<file path="src/rtl/axi5_rd_cg_ctrl_mc.sv">
// Multi-channel clock-gate controller for AXI5 read ports: per-channel outstanding
// tracking, idle timeout, gated/wake sequencing, ICG enable and ready-block mask.
module axi5_rd_cg_ctrl_mc #(
  parameter int NUM_CH              = 4,
  parameter int CG_IDLE_COUNT_WIDTH = 4,
  parameter int OTS_WIDTH           = 6,
  parameter int WAKE_CYCLES         = 2
) (
  input  logic                           aclk,
  input  logic                           areset,
  input  logic [NUM_CH-1:0]              cfg_cg_enable,
  input  logic [CG_IDLE_COUNT_WIDTH-1:0] cfg_cg_idle_count,
  input  logic [NUM_CH-1:0]              ch_arvalid,
  input  logic [NUM_CH-1:0]              ch_arready,
  input  logic [NUM_CH-1:0]              ch_rvalid,
  input  logic [NUM_CH-1:0]              ch_rready,
  input  logic [NUM_CH-1:0]              ch_rlast,
  input  logic [NUM_CH-1:0]              ch_busy,
  output logic [NUM_CH-1:0]              cg_clk_en,
  output logic [NUM_CH-1:0]              cg_block,
  output logic [NUM_CH-1:0]              cg_gating,
  output logic [NUM_CH-1:0]              cg_idle,
  output logic                           cg_all_gated,
  output logic [NUM_CH*OTS_WIDTH-1:0]    ots_count,
  output logic [NUM_CH-1:0]              err_ots_ovf,
  output logic [NUM_CH-1:0]              err_ots_udf
);

  localparam logic [1:0] ST_ACTIVE = 2'd0;
  localparam logic [1:0] ST_GATED  = 2'd1;
  localparam logic [1:0] ST_WAKE   = 2'd2;

  localparam logic [OTS_WIDTH-1:0]           OTS_MAX   = '1;
  localparam logic [CG_IDLE_COUNT_WIDTH-1:0] IDLE_MAX  = '1;
  localparam logic [3:0]                     WAKE_LOAD = 4'(WAKE_CYCLES - 1);

  genvar gi;
  generate
    for (gi = 0; gi < NUM_CH; gi++) begin : g_ch
      logic [1:0]                     state_reg, state_next;
      logic [CG_IDLE_COUNT_WIDTH-1:0] idle_cnt_reg, idle_cnt_next;
      logic [3:0]                     wake_cnt_reg, wake_cnt_next;
      logic [OTS_WIDTH-1:0]           ots_reg, ots_next;
      logic                           ovf_reg, ovf_next;
      logic                           udf_reg, udf_next;
      logic                           clk_en_reg, gating_reg, hold_block_reg;
      logic                           ar_hs, rl_hs, activity, wake_req, gate_now;

      assign ar_hs    = ch_arvalid[gi] & ch_arready[gi];
      assign rl_hs    = ch_rvalid[gi] & ch_rready[gi] & ch_rlast[gi];
      assign activity = ch_arvalid[gi] | ch_rvalid[gi] | ch_busy[gi] | (ots_reg != '0);
      assign wake_req = ch_arvalid[gi] | ch_rvalid[gi] | ch_busy[gi] | ~cfg_cg_enable[gi];

      // Gating decision is visible combinationally so ready is masked on the
      // same cycle the FSM commits to stopping the clock.
      assign gate_now = (state_reg == ST_ACTIVE) & ~activity & cfg_cg_enable[gi] &
                        (idle_cnt_reg >= cfg_cg_idle_count) & ~areset;

      always_comb begin
        ots_next = ots_reg;
        ovf_next = ovf_reg;
        udf_next = udf_reg;
        if (ar_hs && !rl_hs) begin
          if (ots_reg == OTS_MAX) ovf_next = 1'b1;
          else                    ots_next = ots_reg + OTS_WIDTH'(1);
        end else if (rl_hs && !ar_hs) begin
          if (ots_reg == '0) udf_next = 1'b1;
          else               ots_next = ots_reg - OTS_WIDTH'(1);
        end
      end

      always_comb begin
        state_next    = state_reg;
        idle_cnt_next = idle_cnt_reg;
        wake_cnt_next = wake_cnt_reg;
        case (state_reg)
          ST_ACTIVE: begin
            if (activity || !cfg_cg_enable[gi]) begin
              idle_cnt_next = '0;
            end else if (idle_cnt_reg >= cfg_cg_idle_count) begin
              state_next = ST_GATED;
            end else if (idle_cnt_reg != IDLE_MAX) begin
              idle_cnt_next = idle_cnt_reg + CG_IDLE_COUNT_WIDTH'(1);
            end
          end
          ST_GATED: begin
            if (wake_req) begin
              state_next    = ST_WAKE;
              wake_cnt_next = WAKE_LOAD;
            end
          end
          ST_WAKE: begin
            // Wake always runs to completion, even if the requester goes quiet.
            if (wake_cnt_reg == 4'd0) begin
              state_next    = ST_ACTIVE;
              idle_cnt_next = '0;
            end else begin
              wake_cnt_next = wake_cnt_reg - 4'd1;
            end
          end
          default: begin
            state_next    = ST_ACTIVE;
            idle_cnt_next = '0;
          end
        endcase
      end

      always_ff @(posedge aclk) begin
        if (areset) begin
          state_reg      <= ST_ACTIVE;
          idle_cnt_reg   <= '0;
          wake_cnt_reg   <= '0;
          ots_reg        <= '0;
          ovf_reg        <= 1'b0;
          udf_reg        <= 1'b0;
          clk_en_reg     <= 1'b1;
          gating_reg     <= 1'b0;
          hold_block_reg <= 1'b0;
        end else begin
          state_reg      <= state_next;
          idle_cnt_reg   <= idle_cnt_next;
          wake_cnt_reg   <= wake_cnt_next;
          ots_reg        <= ots_next;
          ovf_reg        <= ovf_next;
          udf_reg        <= udf_next;
          clk_en_reg     <= (state_next != ST_GATED);
          gating_reg     <= (state_next == ST_GATED);
          hold_block_reg <= (state_next != ST_ACTIVE);
        end
      end

      assign cg_clk_en[gi]                          = clk_en_reg;
      assign cg_block[gi]                           = hold_block_reg | gate_now;
      assign cg_gating[gi]                          = gating_reg;
      assign cg_idle[gi]                            = ~activity;
      assign ots_count[gi*OTS_WIDTH +: OTS_WIDTH]   = ots_reg;
      assign err_ots_ovf[gi]                        = ovf_reg;
      assign err_ots_udf[gi]                        = udf_reg;
    end
  endgenerate

  assign cg_all_gated = &cg_gating;

endmodule

</file>
<file path="config.mk">
export PLATFORM = ihp-sg13g2
export DESIGN_NAME = axi5_rd_cg_ctrl_mc
export DESIGN_NICKNAME = d
export VERILOG_FILES = /design/src/rtl/axi5_rd_cg_ctrl_mc.sv
export SDC_FILE = /design/constraint.sdc
export NUM_CORES = 1
export LEC_CHECK = 0
export ABC_AREA = 1
export BUFFER_PORTS_ARGS = -buffer_cell sg13g2_buf_2
export CORE_ASPECT_RATIO = 0.8
export CORE_MARGIN = 20
export CORE_UTILIZATION = 60
export CTS_BUF_LIST = sg13g2_buf_4 sg13g2_buf_8
export DETAILED_ROUTE_END_ITERATION = 8
export GPL_ROUTABILITY_DRIVEN = 0
export PLACE_DENSITY = 0.89
export SLEW_MARGIN = 10
export SYNTH_ARGS = -nofsm -noshare
export SYNTH_HDL_FRONTEND = slang
export SYNTH_SLANG_ARGS = --single-unit
</file>
<file path="constraint.sdc">
create_clock -name aclk -period 2 [get_ports aclk]
set_input_delay 0.1 -clock aclk [delete_from_list [all_inputs] [get_ports aclk]]
set_output_delay 0.1 -clock aclk [all_outputs]
set_load 0.02 [all_outputs]
</file>
==> results of run 1 <==
[cell usage in the layout (no fill, tap or decap), types with 14 or more instances in the layout]
cell type | Yosys | final
sg13g2_inv_1 | 79 | 79
sg13g2_dfrbpq_1 | 80 | 80
sg13g2_buf_2 | 4 | 82
sg13g2_nand2_1 | 110 | 110
sg13g2_tiehi | 1 | 80
sg13g2_nand3_1 | 31 | 31
sg13g2_o21ai_1 | 40 | 40
sg13g2_a21oi_1 | 75 | 75
sg13g2_buf_8 | 1 | 16
sg13g2_buf_1 | 31 | 16
sg13g2_xnor2_1 | 25 | 25
sg13g2_nor2_1 | 58 | 58
sg13g2_nor2b_1 | 14 | 14
[cell families after synthesis]
family / after synthesis / share of synthesized area, %
other: 1 / 0.08434
AO/OA/AOI/OAI: 134 / 14.86
AND/OR/NAND/NOR: 269 / 26.06
XOR/XNOR: 28 / 4.723
buffers and inverters: 120 / 8.729
flip-flops: 80 / 45.54
[report_power, final]
part | switching [mW] | total [mW] | internal [mW]
sequential | 0.0481 | 2.27 | 2.22
combinational | 0.259 | 0.422 | 0.162
clock | 0.401 | 1.00 | 0.602
total | 0.709 | 3.69 | 2.99
[how the worst max path moves through the flow]
stage / from / end / slack [ns] / cells past startpoint
global route: g_ch[3].ots_reg[2] / cg_block[3] / 0.07 / 8
global placement: g_ch[1].ots_reg[2] / cg_block[1] / 0.63 / 6
floorplan: g_ch[2].ots_reg[0] / g_ch[2].idle_cnt_reg[0] / 0.70 / 10
CTS: g_ch[2].ots_reg[0] / cg_block[2] / 0.20 / 8
finish: g_ch[2].ots_reg[0] / cg_block[2] / 0.19 / 8
detailed placement: g_ch[2].ots_reg[0] / g_ch[2].idle_cnt_reg[3] / 0.53 / 9
[tightest hold or removal path: stages]
cell and delay [ns]:
sg13g2_buf_2 0.06, sg13g2_nand3_1 0.06, sg13g2_nor2_1 0.05, sg13g2_nand2b_1 0.04, sg13g2_a21oi_1 0.05
[layout make-up]
| class | count | area, um^2 |
|---|---|---|
| inverters | 84 | 466.3 |
| repair buffers | 99 | 876.4 |
| tie cells | 80 | 580.6 |
| clock buffers | 17 | 391.9 |
| fillers | 627 | 3456 |
| flip-flops and latches | 80 | 3919 |
| multi-input cells | 431 | 3928 |
[metal layers]
layer	part of all wire [%]	wire length (um)	track usage, %
Metal2	53	8494	22.09
Metal3	43	6898	13.23
Metal4	4.6	742	0.1971
Metal5	0	0	0
==> impl_metrics.json, run 1 <==
{
  "dominantRegCellSynth": "sg13g2_dfrbpq_1",
  "fmax_ghz": 0.5520,
  "yosys.area.top_type_share_pct": 45.54,
  "instances_no_fill": 791,
  "placement.setup.worst_slack_ns": 0.5264,
  "worst-endpoint-required_ns": 1.90,
  "grt_antenna_before_repair": 0,
  "max-cap-violations": 0,
  "worst_clock_skew_ns": 0.005707,
  "antenna_left": 0,
  "dieArea_um2": 25580,
  "crit_path_top_delay_cell": "sg13g2_nand4_1",
  "final_power_mw": 3.695,
  "post_synth_instance_area_um2": 8606,
  "hold_viol_final": 0,
  "crit_type": "reg2out",
  "synth_top_cells_by_count": "sg13g2_nand2_1, sg13g2_dfrbpq_1, sg13g2_inv_1, sg13g2_a21oi_1, sg13g2_nor2_1",
  "critical_path_buf_inv_count": 3,
  "drc_violation_count_after_routing": 0,
  "synthMostInstantiatedCell": "sg13g2_nand2_1",
  "holdCritPathClass": "in2reg",
  "rrSetupSlack_ns": 0.47,
  "timing.critical_path.slowest_cell_delay_ns": 0.27,
  "cp_cell_sequence": "nor4_2 -> nand3_1 -> inv_2 -> nand4_1 -> inv_2 -> nand2_2 -> o21ai_1 -> buf_2",
  "die_w_um": 173.9,
  "via_to_cell_ratio": 5.604,
  "cts-root-buf": "sg13g2_buf_4",
  "finalHoldWorstSlack_ns": 0.05080,
  "holdBufCountCts": 1,
  "io_pins": 83,
  "yosys-top-cells-area": "sg13g2_dfrbpq_1, sg13g2_nand2_1, sg13g2_a21oi_1, sg13g2_inv_1, sg13g2_nor2_1",
  "setup_viol": 0,
  "syn_to_final_growth_pct": 18.09,
  "ys_seq_elements": 80,
  "tritoncts.num_buffers": 17,
  "seq_area_frac_synth_pct": 45.54,
  "setup_tns_ns": 0,
  "largest_net_degree_at_the_start_of_global_routing": 17,
  "track_usage_pct": 8.596,
  "crit-reg2reg-capture": "g_ch[2].idle_cnt_reg[3]",
  "setup_ws_ns": 0.1883,
  "synth_largest_area_cell": "sg13g2_dfrbpq_1",
  "synth_cell_type_count": 29,
  "post_synth_inst_count": 632,
  "io_buffer_count": 82,
  "synth_area_per_cell_um2": 13.62,
  "cp-start-kind": "register",
  "die_height_um": 147.1,
  "avgRoutedWirePerCell_um": 20.40,
  "row_count": 27,
  "setup_repair_after_global_routing_missed_its_margin": "no",
  "vdd_ir_drop_max_v": 0.01090,
  "final_max_slew_viol_count": 0,
  "hold-path-endpoint": "g_ch[0].udf_reg",
  "cts_setup_buffers": 0,
  "drive_above_1_share_pct": 14.92,
  "fin_crit_ns": 1.812,
  "fin_crit_sh_pct": 90.59,
  "tightestPinTransition_ns": 0.4048,
  "clkLatencyLatePin_ns": 0.33,
  "detailed_route_via_count": 4433,
  "placeableCoreArea_um2": 13620,
  "totalWireLength_mm": 16.13,
  "violations": "fanout limit",
  "synth_warnings": 1,
  "worst_path_dominant_cell_family": "simple AND/OR/NAND/NOR gates",
  "drt_iter0_markers": 248,
  "outcome": "finished, violations left",
  "p_leak_nw": 267.9,
  "nets": 827,
  "r2r-start": "g_ch[2].ots_reg[0]",
  "cts.sinks": 80,
  "postLayoutCoreUtil_pct": 74.62,
  "min_path_cells": 5,
  "num_antenna_cells": 0,
  "slew_headroom_pct": 83.86,
  "p_per_area_nw_per_um2": 363.6,
  "initial_cell_density_of_the_core_pct": 63.19,
  "cp_common_cell": "sg13g2_inv_2",
  "htree_num_levels": 4,
  "largest_register_ff_count": 24,
  "grt_remaining_overflow": 0,
  "clk_pin_slew_ns": 0.03,
  "detailedRoute.firstPassIterationCount": 4,
  "placed_cell_area_um2": 9754,
  "worst-endpoint-arrival_ns": 1.71,
  "post_cts_resized": 0,
  "max_fanout_violation_count": 1,
  "cts_tree": "done",
  "worstHoldStart": "ch_rlast[0]",
  "critPathCaptureType": "output port",
  "nWellTaps": 0,
  "detailed_place_hpwl_mm": 12.98,
  "timing.critical_path.fanout_max": 7,
  "first_global_vias": 4328,
  "ff2ff_path_depth": 9,
  "grt_first_pass_wirelength_mm": 25.75,
  "clock_tree.buffer_depth": 2,
  "layout.cell_area.non_filler_um2": 10160,
  "dpl.cell_count": 773
}
Power figures use the tool's default switching activity.
==> inputs of run 2 (changes only) <==
CELL_PAD_IN_SITES_DETAIL_PLACEMENT = 0   (was default)
CELL_PAD_IN_SITES_GLOBAL_PLACEMENT = 2   (was default)
CORE_MARGIN = 22   (was 20)
CORE_UTILIZATION = 39   (was 60)
PLACE_DENSITY = 0.92   (was 0.89)
==> run 2 against run 1 <==
Net effect:
- the flow still finishes with violations (fanout limit)
- non-clock buffer count fell by 1
- critical path depth did not move
- hold slack improved by 0.099 ns
- total power rose by 0.59%
- via count fell by 4.6%
- first-iteration DRC count fell by 20%
- maximum frequency rose by 5.2%
- clock skew barely moved
- largest power group unchanged
- highest routed layer unchanged
==> impl_metrics.json, run 2 (synthesized netlist as in run 1, its figures left out) <==
{
  "outcome": "finished, violations left",
  "violations": "fanout limit",
  "power.share.combinational_pct": 11.2,
  "totalWireLength_mm": 15.98,
  "crit_type": "reg2out",
  "highest-signal-layer": "Metal4",
  "worst_path_dominant_cell_family": "simple AND/OR/NAND/NOR gates",
  "drive_above_1_share_pct": 14.94,
  "detailedRoute.firstPassIterationCount": 4,
  "worst_clock_skew_ns": 0.005529,
  "avgRoutedWirePerCell_um": 20.22,
  "timing.critical_path.fanout_max": 7,
  "net-switching-power_mw": 0.7133,
  "dieArea_um2": 37160,
  "max_fanout_violation_count": 1,
  "clock_tree.buffer_depth": 2,
  "cp_cell_sequence": "nor4_2 -> nand3_1 -> inv_2 -> nand4_1 -> inv_2 -> nand2_2 -> o21ai_1 -> buf_2",
  "grt_remaining_overflow": 0,
  "critPathCaptureType": "output port",
  "io_buffer_count": 82,
  "vdd_ir_drop_max_v": 0.004228,
  "die_height_um": 176.9,
  "hold_viol_final": 0,
  "holdCritPathClass": "in2reg",
  "timing.critical_path.slowest_cell_delay_ns": 0.28,
  "slew_headroom_pct": 85.91,
  "syn_to_final_growth_pct": 18.01,
  "setup_repair_after_global_routing_missed_its_margin": "no",
  "grt_first_pass_wirelength_mm": 26.00,
  "p_leak_nw": 731.1,
  "fmax_ghz": 0.5804,
  "drc_violation_count_after_routing": 0,
  "num_antenna_cells": 0,
  "largest_register_ff_count": 24,
  "final_max_slew_viol_count": 0,
  "initial_cell_density_of_the_core_pct": 40.43,
  "worst-endpoint-arrival_ns": 1.62,
  "first_global_vias": 4406,
  "antenna_left": 0,
  "worst-endpoint-required_ns": 1.90,
  "grt_antenna_before_repair": 0,
  "nets": 826,
  "detailed_route_via_count": 4230,
  "fin_crit_ns": 1.723,
  "seq_power_share_pct": 61.1,
  "critical_path_buf_inv_count": 3,
  "tritoncts.num_buffers": 17,
  "rrSetupSlack_ns": 0.48,
  "row_count": 34,
  "cp_common_cell": "sg13g2_inv_2",
  "nWellTaps": 0,
  "metal2_length_mm": 8.604,
  "track_usage_pct": 5.986,
  "power.share.switching_pct": 19.19,
  "postLayoutCoreUtil_pct": 47.72,
  "setup_viol": 0,
  "via_to_cell_ratio": 5.354,
  "internal-power_mw": 3.002,
  "cts.sinks": 80,
  "drt_iter0_markers": 198,
  "cp-start-kind": "register",
  "cts-root-buf": "sg13g2_buf_8",
  "die_w_um": 210.1,
  "metal3_length_mm": 7.229,
  "fin_crit_sh_pct": 86.14,
  "io_pins": 83,
  "htree_num_levels": 4,
  "tightestPinTransition_ns": 0.3533,
  "mostFrequentLayoutCells": "sg13g2_nand2_1, sg13g2_buf_2, sg13g2_dfrbpq_1, sg13g2_tiehi, sg13g2_inv_1",
  "crit_path_top_delay_cell": "sg13g2_nand4_1",
  "holdBufCountCts": 0,
  "largest_net_degree_at_the_start_of_global_routing": 17,
  "detailed_place_hpwl_mm": 12.94,
  "placeableCoreArea_um2": 21280,
  "cts_setup_buffers": 0,
  "clkLatencyLatePin_ns": 0.23,
  "p_per_area_nw_per_um2": 366.0,
  "clk_pin_slew_ns": 0.03,
  "setup_tns_ns": 0,
  "cts_tree": "done",
  "layout_commonest_cell": "sg13g2_nand2_1",
  "max-cap-violations": 0,
  "routed-wl-metal4_um": 141,
  "clock_power_share_pct": 27.7,
  "post_cts_resized": 0
}
## run 2: cell types whose count changed in the layout (fill, tap and decap cells not counted), sizes merged
cell | previous run | this run
dlygate4sd3 | 1 | 0
## run 2: power by group through the flow
stage / clock (mW) / sequential [mW] / combinational [mW]
detailed placement: 0 / 2.29 / 0.416
floorplan: 0 / 2.30 / 0.275
global placement: 0 / 2.29 / 0.410
finish: 1.03 / 2.27 / 0.416
CTS: 1.07 / 2.27 / 0.418
global route: 1.13 / 2.28 / 0.467
## run 2: worst paths after layout
path                                                 to                    start  cells past startpoint
worst max-delay path                        cg_block[2]       g_ch[2].ots_reg[0]                      8
worst min-delay path                    g_ch[0].udf_reg             ch_rready[0]                      5
worst max register to register  g_ch[2].idle_cnt_reg[3]       g_ch[2].ots_reg[0]                      9
worst min register to register  g_ch[1].wake_cnt_reg[3]  g_ch[1].wake_cnt_reg[3]                      2
## run 2: layout make-up
class	count	area (um^2)
fill	1318	11130
multi-input combinational	431	3928
sequential	80	3919
timing repair buffer	98	860.0
tie	80	580.6
inverter	84	466.3
clock buffer	17	401.0
## run 2: tightest hold or removal path: cells and delay by family
kind | cells | cell delay (ns)
and+or+nand+nor | 3 | 0.14
AOI/OAI and AO/OA | 1 | 0.05
buffers and inverters | 1 | 0.06
## run 2: routing by layer
metal   up-vias  global-route usage, %
Metal5        -                      0
Metal4        0                      0
Metal3       34                  9.957
Metal2     1849                  14.52
Metal1     2347                      -
## run 2: through the flow
stage	std cells	instance area [um^2]	hold slack (ns)	power [mW]	setup slack [ns]
final	790	10160	0.1500	3.716	0.2771
after global routing	790	10160	0.1431	3.873	0.04630
after CTS	790	10160	0.1334	3.755	0.2372
after detailed placement	773	9754	0.2702	2.706	0.4757
after global placement	773	9754	0.2650	2.697	0.4955
after floorplan	711	9179	0.2553	2.577	0.7029
